==> src/rtl/instruction_fetch_unit.sv <==
// instruction_fetch_unit
//   IF stage of the 5-stage RISC-V pipeline. Owns the PC, requests words from
//   the instruction cache, rides out busy cycles, applies redirects from
//   execute and drives the registered IF/ID slot. A one-entry skid buffer
//   holds a word that lands while decode is stalled.
// Ports
//   clk, reset            : rising-edge clock, async active-low reset
//   stall                 : decode hazard hold, IF/ID frozen while high
//   branch_jump_taken,
//   branch_target         : redirect request/target from execute
//   i_mem_read/address    : cache request (address stable while busy)
//   i_mem_readdata/busy   : cache response / not-yet-accepted
//   instruction_out, pc_out, pc_plus4_out, instr_valid : IF/ID slot
module instruction_fetch_unit #(
  parameter logic [31:0] RESET_PC  = 32'h0000_0000,
  parameter logic [31:0] NOP_INSTR = 32'h0000_0013
) (
  input  logic        clk,
  input  logic        reset,
  input  logic        stall,
  input  logic        branch_jump_taken,
  input  logic [31:0] branch_target,
  output logic        i_mem_read,
  output logic [31:0] i_mem_address,
  input  logic [31:0] i_mem_readdata,
  input  logic        i_mem_busy,
  output logic [31:0] instruction_out,
  output logic [31:0] pc_out,
  output logic [31:0] pc_plus4_out,
  output logic        instr_valid
);

  typedef enum logic {FETCH, DISCARD} state_t;

  typedef struct packed {
    logic [31:0] instr;
    logic [31:0] pc;
    logic        valid;
  } ifid_t;

  state_t      state_q, state_d;
  logic [31:0] fetch_pc_q, fetch_pc_d;
  logic [31:0] redirect_pc_q, redirect_pc_d;
  logic        skid_valid_q, skid_valid_d;
  logic [31:0] skid_instr_q, skid_instr_d;
  logic [31:0] skid_pc_q, skid_pc_d;
  ifid_t       ifid_q, ifid_d;
  logic        accept;

  // No request while the skid holds a word; in DISCARD the old request is
  // kept up so the cache sees a stable address until it finishes.
  assign i_mem_read    = reset & (((state_q == FETCH) & ~skid_valid_q) | (state_q == DISCARD));
  assign i_mem_address = fetch_pc_q;
  assign accept        = i_mem_read & ~i_mem_busy;

  assign instruction_out = ifid_q.instr;
  assign pc_out          = ifid_q.pc;
  assign instr_valid     = ifid_q.valid;
  assign pc_plus4_out    = ifid_q.pc + 32'd4;

  always_comb begin
    state_d       = state_q;
    fetch_pc_d    = fetch_pc_q;
    redirect_pc_d = redirect_pc_q;
    skid_valid_d  = skid_valid_q;
    skid_instr_d  = skid_instr_q;
    skid_pc_d     = skid_pc_q;
    ifid_d        = ifid_q;

    if (branch_jump_taken) begin
      // Redirect beats stall; anything accepted this cycle is dropped.
      ifid_d.valid = 1'b0;
      ifid_d.instr = NOP_INSTR;
      skid_valid_d = 1'b0;
      if (i_mem_read & i_mem_busy) begin
        redirect_pc_d = branch_target;
        state_d       = DISCARD;
      end else begin
        fetch_pc_d = branch_target;
        state_d    = FETCH;
      end
    end else if (state_q == DISCARD) begin
      ifid_d.valid = 1'b0;
      ifid_d.instr = NOP_INSTR;
      if (~i_mem_busy) begin
        fetch_pc_d = redirect_pc_q;
        state_d    = FETCH;
      end
    end else if (accept & ~stall) begin
      ifid_d     = '{instr: i_mem_readdata, pc: fetch_pc_q, valid: 1'b1};
      fetch_pc_d = fetch_pc_q + 32'd4;
    end else if (accept) begin
      skid_valid_d = 1'b1;
      skid_instr_d = i_mem_readdata;
      skid_pc_d    = fetch_pc_q;
      fetch_pc_d   = fetch_pc_q + 32'd4;
    end else if (~stall & skid_valid_q) begin
      ifid_d       = '{instr: skid_instr_q, pc: skid_pc_q, valid: 1'b1};
      skid_valid_d = 1'b0;
    end else if (~stall) begin
      ifid_d.valid = 1'b0;
      ifid_d.instr = NOP_INSTR;
    end
  end

  always_ff @(posedge clk or negedge reset) begin
    if (!reset) begin
      state_q       <= FETCH;
      fetch_pc_q    <= RESET_PC;
      redirect_pc_q <= '0;
      skid_valid_q  <= 1'b0;
      skid_instr_q  <= '0;
      skid_pc_q     <= '0;
      ifid_q        <= '{instr: NOP_INSTR, pc: 32'd0, valid: 1'b0};
    end else begin
      state_q       <= state_d;
      fetch_pc_q    <= fetch_pc_d;
      redirect_pc_q <= redirect_pc_d;
      skid_valid_q  <= skid_valid_d;
      skid_instr_q  <= skid_instr_d;
      skid_pc_q     <= skid_pc_d;
      ifid_q        <= ifid_d;
    end
  end

endmodule

==> config.mk <==
export PLATFORM = asap7
export DESIGN_NAME = instruction_fetch_unit
export DESIGN_NICKNAME = d
export VERILOG_FILES = /design/src/rtl/instruction_fetch_unit.sv
export SDC_FILE = /design/constraint.sdc
export NUM_CORES = 1
export LEC_CHECK = 0
export BUFFER_PORTS_ARGS = -buffer_cell BUFx4_ASAP7_75t_R
export CORE_UTILIZATION = 45
export CORNER = TC
export DETAILED_ROUTE_END_ITERATION = 7
export PLACE_DENSITY = 0.67
export SYNTH_ARGS = -nofsm -noshare
export SYNTH_HDL_FRONTEND = slang
export SYNTH_SLANG_ARGS = --single-unit
==> constraint.sdc <==
# times in ps, capacitances in fF
create_clock -name clk -period 915 [get_ports clk]
set_clock_uncertainty 5 [all_clocks]
set_input_delay 183 -clock clk [delete_from_list [all_inputs] [get_ports clk]]
set_output_delay 183 -clock clk [all_outputs]
set_load 1 [all_outputs]
==> qor.txt, run 1 <==
CTS
----------------------------------------------------------------------------------------------------
Clock buffers created by TritonCTS ....................................................           17
Clock-pin slew reported for the worst setup and hold paths after clock tree synthesis .        19 ps
TritonCTS Sinks .......................................................................          195
Insertion delay of the later-clocked pin in the worst-skew pair .......................        89 ps
TritonCTS clock tree ..................................................................         done
Hold-fix buffers, CTS .................................................................            0
Number of post-CTS setup repair buffers ...............................................            0
H-Tree Depth ..........................................................................            4
Max Root-Sink Buffers .................................................................            2
Clock root buffer master .............................................................. BUFx4_ASAP7_75t_R
CTS resizes ...........................................................................            0

LOGIC SYNTHESIS
----------------------------------------------------------------------------------------------------
Most used flip-flop cell after synthesis .............................................. DFFASRHQNx1_ASAP7_75t_R
Mean Syn Cell Area ....................................................................  0.139 sq um
Instance count of the mapped netlist ..................................................        1,132
Post-Syn Area .........................................................................    157 sq um
Sequential share of the synthesized area ..............................................        0.469
Cell variety after synth ..............................................................           31
Proportion of synthesized flip-flops having asynchronous set or reset .................         1.00
Number of register bits inferred by synthesis .........................................          195
Number of synthesis warnings ..........................................................            1

FLOORPLANNING
----------------------------------------------------------------------------------------------------
Die height ............................................................................ 20.7 microns
X dimension of the die ................................................................ 20.7 microns
Total Die Area ........................................................................    429 sq um
IO Count ..............................................................................          199
Number of rows created at floorplan ...................................................           68
Initial core utilization ..............................................................        0.460
Core region area ......................................................................    342 sq um

WORST SETUP PATH
----------------------------------------------------------------------------------------------------
Endpoint of the lowest-slack register-to-register path ................................ pc_out[12]$_DFFE_PN0P_
Max Fanout on Critical Path ...........................................................            9
Cell family contributing the most delay on the critical path .......................... simple AND/OR/NAND/NOR gates
Slowest cell on the critical path ..................................................... DFFASRHQNx1_ASAP7_75t_R
Worst R2R Setup Slack .................................................................       397 ps
Required arrival time at the worst endpoint ...........................................       727 ps
Slowest Stage Delay on Critical Path ..................................................        81 ps
Crit path buf inv count ...............................................................            1
Worst setup path class ................................................................ flip-flop to primary output
Cell-by-cell listing of the critical path ............................................. OR5x1, OR5x1, OR3x1, OR4x1, XNOR2x1, BUFx4
Arrival time worst endpoint ...........................................................       475 ps
Number of cell instances on the worst register-to-register path .......................            7
Startpoint of the worst-slack reg-to-reg timing path .................................. state_q$_DFF_PN0_
Cell repeated most along the worst path ............................................... OR5x1_ASAP7_75t_R
Type of element capturing the critical path ........................................... primary output
Worst setup SP type ...................................................................    flip-flop

TIMING
----------------------------------------------------------------------------------------------------
Setup TNS .............................................................................         0 ps
RSZ-0062 raised after global routing ..................................................        false
Highest clock rate ....................................................................     1510 MHz
Shortest clock period the worst path allows after layout ..............................       663 ps
Max transition margin .................................................................        0.256
Final hold violation count ............................................................            0
Slew at the pin closest to its max-slew limit .........................................       238 ps
Setup violations, final ...............................................................            0
Max-slew violation count ..............................................................            0
Period utilization ....................................................................        0.724

POWER
----------------------------------------------------------------------------------------------------
Combinational group share of total power ..............................................        0.345
Leak ..................................................................................       129 nW
Max IR drop VDD .......................................................................      1290 uV
Sequential power share ................................................................        0.421
Cell-internal power ...................................................................       552 uW
Clock share of power ..................................................................        0.234
Sum of internal, switching and leakage power ..........................................       836 uW
Sw Pwr ................................................................................       284 uW
Sw Ratio ..............................................................................        0.339
Power density of the placed cells ..................................................... 4390 mW/mm^2

ROUTE
----------------------------------------------------------------------------------------------------
Via count .............................................................................       11,723
Via-to-Cell Ratio .....................................................................         7.26
Detail-routed net length per standard cell ............................................ 2.17 microns
Antenna Nets Post-Route ...............................................................            0
First-pass iteration count of the detailed router .....................................            4
Number of remaining DRC errors ........................................................            0
DRT Wirelength ........................................................................ 3500 microns
Initial drt markers ...................................................................          318

GLOBAL ROUTING
----------------------------------------------------------------------------------------------------
Maximum number of pins on one net before global-route repair ..........................           80
Via count of the first global-routing pass ............................................       10,288
GRT overflow ..........................................................................            0
First-pass GRT wire length ............................................................ 5440 microns
Total track usage .....................................................................       0.0977

CELLS AND AREA
----------------------------------------------------------------------------------------------------
Post-route cell area ..................................................................    191 sq um
Share of post-route cells with drive strength above 1 .................................        0.290
Area delta synth->final ...............................................................        21.1%
Final-stage net count .................................................................        1,535
Number of antenna repair diodes .......................................................            0

WORST HOLD PATH
----------------------------------------------------------------------------------------------------
Worst hold path type .................................................................. flip-flop to flip-flop
Min-Delay Path Depth ..................................................................            1
Hold endpoint ......................................................................... instruction_out[4]$_DFFE_PN1P_
Hold Crit Start ....................................................................... instruction_out[4]$_DFFE_PN1P_

JOB
----------------------------------------------------------------------------------------------------
Maximum capacitance violations ........................................................            0

PLACED DESIGN
----------------------------------------------------------------------------------------------------
Detail Placement HPWL ................................................................. 2460 microns
Gpl congestion ........................................................................        0.554
Total of buffers placed on input and output ports .....................................          198
Placed instance area ..................................................................    185 sq um

RUN STATUS
----------------------------------------------------------------------------------------------------
Outcome ............................................................................... finished, final reports clean

[worst reg2reg max path, stage delays in order, from the launching register on]
cell	delay, ps
DFFASRHQNx1_ASAP7_75t_R	57
BUFx3_ASAP7_75t_R	47
INVx1_ASAP7_75t_R	57
OA211x2_ASAP7_75t_R	91
OA211x2_ASAP7_75t_R	117
BUFx3_ASAP7_75t_R	81
NOR2x1_ASAP7_75t_R	31
AO21x1_ASAP7_75t_R	26
[cell usage in the layout, fill, tap and decap left out, drive strengths merged, types with 3 or more instances in the layout]
cell type and instances:
AO221 33, OAI22 10, AO22 3, AOI22 4, INV 174, CKINVDC 4, NOR2 73, OR2 13
OR5 10, OA21 61, OA211 54, OR3 68, AND3 37, TIEHI 195, OR4 24, OAI21 19
DFFASRHQN 195, AOI21 46, AO21 118, BUF 227, NAND2 42, AND2 42, XNOR2 19, NOR3 3
[worst max-delay path by stage]
| stage | from | to | cells after the start | slack [ps] |
|---|---|---|---|---|
| 6_report | pc_out[2]$_DFFE_PN0P_ | pc_plus4_out[31] | 6 | 252 |
| 5_1_grt | pc_out[2]$_DFFE_PN0P_ | pc_plus4_out[31] | 6 | 233 |
| 4_1_cts | pc_out[2]$_DFFE_PN0P_ | pc_plus4_out[31] | 6 | 249 |
| 3_5_place_dp | branch_jump_taken | pc_out[12]$_DFFE_PN0P_ | 7 | 289 |
| 3_3_place_gp | branch_jump_taken | pc_out[11]$_DFFE_PN0P_ | 7 | 299 |
| 2_1_floorplan | pc_out[2]$_DFFE_PN0P_ | pc_plus4_out[29] | 7 | 399 |
[cells by family after synthesis]
group           after synthesis  synth area share
compound gates              351             0.243
simple gates                313             0.179
buf+inv                     252            0.0869
flops                       195             0.469
xor+xnor                     20            0.0206
other cells                   1          0.000278
[registers in the layout, indices dropped and copies added, names as in the netlist]
register and count:
pc_out 32, instr_valid 1, skid_valid_q 1, instruction_out 32, redirect_pc_q 32, skid_instr_q 32, i_mem_address 32, skid_pc_q 32
state_q 1
[per-stage QoR]
step | setup slack [ps] | util | hold WS (ps) | std cells
finish | 252 | 0.557 | 56.9 | 1615
global route | 233 | 0.557 | 58.3 | 1615
CTS | 249 | 0.557 | 56.5 | 1615
detailed placement | 289 | 0.540 | 57.0 | 1583
global placement | 299 | 0.540 | 57.0 | 1583
floorplan | 399 | - | 51.0 | 1326
[cells in the mapped netlist (24+ instances only)]
| cell type | instances | area share |
|---|---|---|
| AND2x2_ASAP7_75t_R | 42 | 0.023 |
| AND3x1_ASAP7_75t_R | 37 | 0.021 |
| AO21x1_ASAP7_75t_R | 118 | 0.066 |
| AO221x1_ASAP7_75t_R | 33 | 0.031 |
| AOI21x1_ASAP7_75t_R | 46 | 0.034 |
| BUFx2_ASAP7_75t_R | 79 | 0.037 |
| DFFASRHQNx1_ASAP7_75t_R | 195 | 0.47 |
| INVx1_ASAP7_75t_R | 166 | 0.046 |
| NAND2x1_ASAP7_75t_R | 42 | 0.023 |
| NOR2x1_ASAP7_75t_R | 73 | 0.041 |
| OA211x2_ASAP7_75t_R | 54 | 0.040 |
| OA21x2_ASAP7_75t_R | 61 | 0.040 |
| OR3x1_ASAP7_75t_R | 68 | 0.038 |
| OR4x1_ASAP7_75t_R | 24 | 0.016 |
[routing by layer]
metal / wire length (microns) / global-route usage
M2: 1450 / 0.254
M3: 1580 / 0.177
M4: 343 / 0.0248
M5: 128 / 0.0279
M6: 0 / 0
M7: 0 / 0
[cell type report]
| cell class | instances | area (sq um) |
|---|---|---|
| Multi-Input combinational cell | 684 | 69.8 |
| Clock inverter | 12 | 2.22 |
| Fill cell | 1876 | 151 |
| Tie cell | 195 | 8.53 |
| Inverter | 166 | 7.28 |
| Clock buffer | 20 | 3.79 |
| Sequential cell | 195 | 73.9 |
| Timing Repair Buffer | 207 | 21.1 |
| Tap cell | 136 | 3.97 |
[power by group through the flow]
stage	Combinational (mW)	Sequential (mW)	Clock [mW]
5_1_grt	0.305	0.357	0.205
3_5_place_dp	0.290	0.358	0
3_3_place_gp	0.287	0.357	0
2_1_floorplan	0.190	0.345	0
4_1_cts	0.291	0.352	0.198
6_report	0.288	0.353	0.196
(Power assumes the default switching activity.)
==> run 2: changes to the inputs <==
--- a/config.mk
+++ b/config.mk
@@ -5,6 +5,7 @@
 export SDC_FILE = /design/constraint.sdc
 export NUM_CORES = 1
 export LEC_CHECK = 0
+export ABC_AREA = 1
 export BUFFER_PORTS_ARGS = -buffer_cell BUFx4_ASAP7_75t_R
 export CORE_UTILIZATION = 45
 export CORNER = TC
==> constraint.sdc (replaced) <==
# times in ps, capacitances in fF
create_clock -name clk -period 687 [get_ports clk]
set_clock_uncertainty 5 [all_clocks]
set_input_delay 137.4 -clock clk [delete_from_list [all_inputs] [get_ports clk]]
set_output_delay 137.4 -clock clk [all_outputs]
set_load 1 [all_outputs]
==> qor.txt, run 2 <==
CTS
----------------------------------------------------------------------------------------------------
Number of post-CTS setup repair buffers ...............................................            0   unchanged
Hold-fix buffers, CTS .................................................................            0   unchanged
TritonCTS clock tree ..................................................................         done
CTS resizes ...........................................................................            0   unchanged
Insertion delay of the later-clocked pin in the worst-skew pair .......................        88 ps   about the same
Max Root-Sink Buffers .................................................................            2   unchanged
TritonCTS Sinks .......................................................................          195   unchanged
H-Tree Depth ..........................................................................            4   unchanged
Clock-pin slew reported for the worst setup and hold paths after clock tree synthesis .        19 ps   about the same
Clock buffers created by TritonCTS ....................................................           17   unchanged
Clock root buffer master .............................................................. BUFx4_ASAP7_75t_R

GLOBAL ROUTING
----------------------------------------------------------------------------------------------------
M4 GRT Util ...........................................................................       0.0237   -0.00108
Via count of the first global-routing pass ............................................       10,557   +2.6%
GRT M2 Usage ..........................................................................        0.253   -0.000929
M3 global-route usage .................................................................        0.177   -0.000352
Total track usage .....................................................................       0.0975   -0.000214
GRT busiest layer .....................................................................           M2
Maximum number of pins on one net before global-route repair ..........................          103   +29%
GRT overflow ..........................................................................            0   unchanged
First-pass GRT wire length ............................................................ 5710 microns   +4.9%

PLACED DESIGN
----------------------------------------------------------------------------------------------------
Gpl congestion ........................................................................        0.540   -2.5%
Number of placed cells counting well taps .............................................        1,697   +7.2%
Detail Placement HPWL ................................................................. 2660 microns   +8.0%
Total of buffers placed on input and output ports .....................................          198   unchanged
Placed instance area ..................................................................    197 sq um   +6.9%
Worst-case setup slack after placement ................................................       132 ps   -158 ps

TIMING
----------------------------------------------------------------------------------------------------
Final hold violation count ............................................................            0   unchanged
Max transition margin .................................................................        0.291   +0.0349
Highest clock rate ....................................................................     1760 MHz
Slew at the pin closest to its max-slew limit .........................................       227 ps   -11.2 ps
Setup violations, final ...............................................................            0   unchanged
Setup TNS .............................................................................         0 ps   unchanged
Shortest clock period the worst path allows after layout ..............................       567 ps
Max-slew violation count ..............................................................            0   unchanged
Final worst-path setup slack ..........................................................       120 ps   -132 ps
RSZ-0062 raised after global routing ..................................................        false
Period utilization ....................................................................        0.825

ROUTE
----------------------------------------------------------------------------------------------------
Detail-routed net length per standard cell ............................................ 2.11 microns   -2.7%
Via count .............................................................................       11,809   +0.73%
First-pass iteration count of the detailed router .....................................            3   -1
Antenna Nets Post-Route ...............................................................            0   unchanged
Initial drt markers ...................................................................          359   +13%
Number of remaining DRC errors ........................................................            0   unchanged
DRT Wirelength ........................................................................ 3650 microns   +4.1%
Via-to-Cell Ratio .....................................................................         6.83   -5.9%

WORST HOLD PATH
----------------------------------------------------------------------------------------------------
Worst hold path type .................................................................. input pin to async pin

CELLS AND AREA
----------------------------------------------------------------------------------------------------
Share of post-route cells with drive strength above 1 .................................        0.264   -0.0265
Fin cells .............................................................................        1,728   +7.0%
Register Area .........................................................................   73.9 sq um   unchanged
Commonest cells after routing, fill and taps aside .................................... BUFx4_ASAP7_75t_R (198), DFFASRHQNx1_ASAP7_75t_R (195), TIEHIx1_ASAP7_75t_R (195)
Final-stage net count .................................................................        1,643   +7.0%
Number of antenna repair diodes .......................................................            0   unchanged
Layout filler cell count ..............................................................        2,067   +10%
Post-route cell area ..................................................................    203 sq um   +6.3%
Area delta synth->final ...............................................................        20.0%
Most frequent standard cell in the layout excluding fill and tap cells ................ BUFx4_ASAP7_75t_R
Area of combinational cells with multiple inputs ......................................   81.9 sq um   +17%

LOGIC SYNTHESIS
----------------------------------------------------------------------------------------------------
Number of synthesis warnings ..........................................................            1   unchanged
Compound-gate portion of the synthesized area .........................................        0.233   -0.0105
Instance count of the mapped netlist ..................................................        1,219   +7.7%
Cell variety after synth ..............................................................           28   -9.7%
Share of synthesized cell area in and, or, nand and nor gates .........................        0.226   +0.0465
Number of register bits inferred by synthesis .........................................          195   unchanged
Sequential share of the synthesized area ..............................................        0.438   -0.0314
Cell type with the largest total area after synthesis ................................. DFFASRHQNx1_ASAP7_75t_R
Combinational family with the most area after synthesis ............................... compound AO/OA/AOI/OAI gates
Count leader, synth ................................................................... DFFASRHQNx1_ASAP7_75t_R
Proportion of synthesized flip-flops having asynchronous set or reset .................         1.00   unchanged
Adder-cell share of the synthesized area ..............................................            0   unchanged
Xor and xnor area share after synthesis ...............................................       0.0266   +0.00596
Leading post-synthesis cells by cell area ............................................. DFFASRHQNx1_ASAP7_75t_R (44%), OAI21x1_ASAP7_75t_R (8.7%), NAND2x1_ASAP7_75t_R (7.4%)
Post-Syn Area .........................................................................    169 sq um   +7.2%
Top post-synthesis cells by count ..................................................... DFFASRHQNx1_ASAP7_75t_R (195), INVx1_ASAP7_75t_R (154), NAND2x1_ASAP7_75t_R (142)
Area share of the leading cell type in the synthesized netlist ........................        0.438   -0.0314
Mean Syn Cell Area ....................................................................  0.138 sq um   -0.48%
Most used flip-flop cell after synthesis .............................................. DFFASRHQNx1_ASAP7_75t_R

WORST SETUP PATH
----------------------------------------------------------------------------------------------------
Max Fanout on Critical Path ...........................................................            7   -2
Crit. Startpoint ...................................................................... pc_out[2]$_DFFE_PN0P_
Worst R2R Setup Slack .................................................................       245 ps   -152 ps
Required arrival time at the worst endpoint ...........................................       545 ps   -182 ps
Type of element capturing the critical path ........................................... primary output
Arrival time worst endpoint ...........................................................       424 ps   -50 ps
Startpoint of the worst-slack reg-to-reg timing path .................................. state_q$_DFF_PN0_
Worst setup path class ................................................................ flip-flop to primary output
Worst setup SP type ...................................................................    flip-flop

POWER
----------------------------------------------------------------------------------------------------
Sequential power share ................................................................        0.402   -0.019
Sum of internal, switching and leakage power ..........................................      1.15 mW   +38%
Cell-internal power ...................................................................       759 uW   +37%
Sw Ratio ..............................................................................        0.341   +0.00190
Clock share of power ..................................................................        0.229   -0.005
Max IR drop VDD .......................................................................      2130 uV   +66%
Combinational group share of total power ..............................................        0.369   +0.024
Power density of the placed cells ..................................................... 5690 mW/mm^2   +30%
Leak ..................................................................................       142 nW   +9.8%
Sw Pwr ................................................................................       393 uW   +39%

FLOORPLANNING
----------------------------------------------------------------------------------------------------
Number of rows created at floorplan ...................................................           71   +4.4%
Core region area ......................................................................    371 sq um   +8.3%
Total Die Area ........................................................................    456 sq um   +6.5%
IO Count ..............................................................................          199   unchanged
Initial core utilization ..............................................................        0.455   -0.00501
X dimension of the die ................................................................ 21.4 microns   +3.2%
Die height ............................................................................ 21.4 microns   +3.2%

JOB
----------------------------------------------------------------------------------------------------
Maximum capacitance violations ........................................................            0   unchanged

RUN STATUS
----------------------------------------------------------------------------------------------------
Outcome ............................................................................... finished, final reports clean

## run 2: worst max-delay path: stages (launching register included)
cell	delay [ps]
DFFASRHQNx1_ASAP7_75t_R	78
NOR2x1_ASAP7_75t_R	28
NAND2x1_ASAP7_75t_R	29
NOR2x2_ASAP7_75t_R	29
NAND2x1_ASAP7_75t_R	43
NOR2x1_ASAP7_75t_R	36
AND2x2_ASAP7_75t_R	33
XOR2x2_ASAP7_75t_R	33
BUFx4_ASAP7_75t_R	23
## run 2: cell type report
class                           instances  area share
Inverter                              160      0.0350
Timing Repair Buffer                  213       0.108
Tap cell                              142      0.0204
Clock buffer                           22      0.0215
Sequential cell                       195       0.365
Multi-Input combinational cell        792       0.404
Tie cell                              195      0.0421
Clock inverter                          9     0.00403
## run 2: final timing paths
kind | to | cells after the start
hold / removal | redirect_pc_q[7]$_DFFE_PN0P_ | 1
max in group asynchronous | instruction_out[4]$_DFFE_PN1P_ | 2
hold reg to reg | instruction_out[31]$_DFFE_PN0P_ | 1
setup reg to reg | skid_pc_q[8]$_DFFE_PN0P_ | 8
setup / recovery | pc_plus4_out[25] | 8
min in group clk | instruction_out[31]$_DFFE_PN0P_ | 1
## run 2: metal layers
metal  up-vias  routed length (microns)
M1        4455                        -
M2        6589                     1540
M3         630                     1660
M4         135                      307
M5           0                      132
M6           0                        0
M7           -                        0
## run 2: metrics by stage
| stage | hold slack (ps) | util |
|---|---|---|
| floorplan | 49.7 | - |
| global placement | 51.2 | 0.533 |
| detailed placement | 51.9 | 0.533 |
| CTS | 51.4 | 0.547 |
| global route | 43.3 | 0.547 |
| finish | 46.4 | 0.547 |
## run 2: logic make-up after synthesis
family / Yosys count
AOI/OAI and AO/OA: 345
xor gates and xnor gates: 28
DFF: 195
and+or+nand+nor: 419
buffers and inverters: 231
other: 1
## run 2: power by group through the flow
| stage | combinational [mW] | sequential (mW) | clock [mW] |
|---|---|---|---|
| after global routing | 0.447 | 0.469 | 0.278 |
| final | 0.425 | 0.463 | 0.264 |
| after CTS | 0.429 | 0.464 | 0.269 |
| after global placement | 0.423 | 0.470 | 0 |
| after floorplan | 0.290 | 0.458 | 0 |
| after detailed placement | 0.428 | 0.470 | 0 |
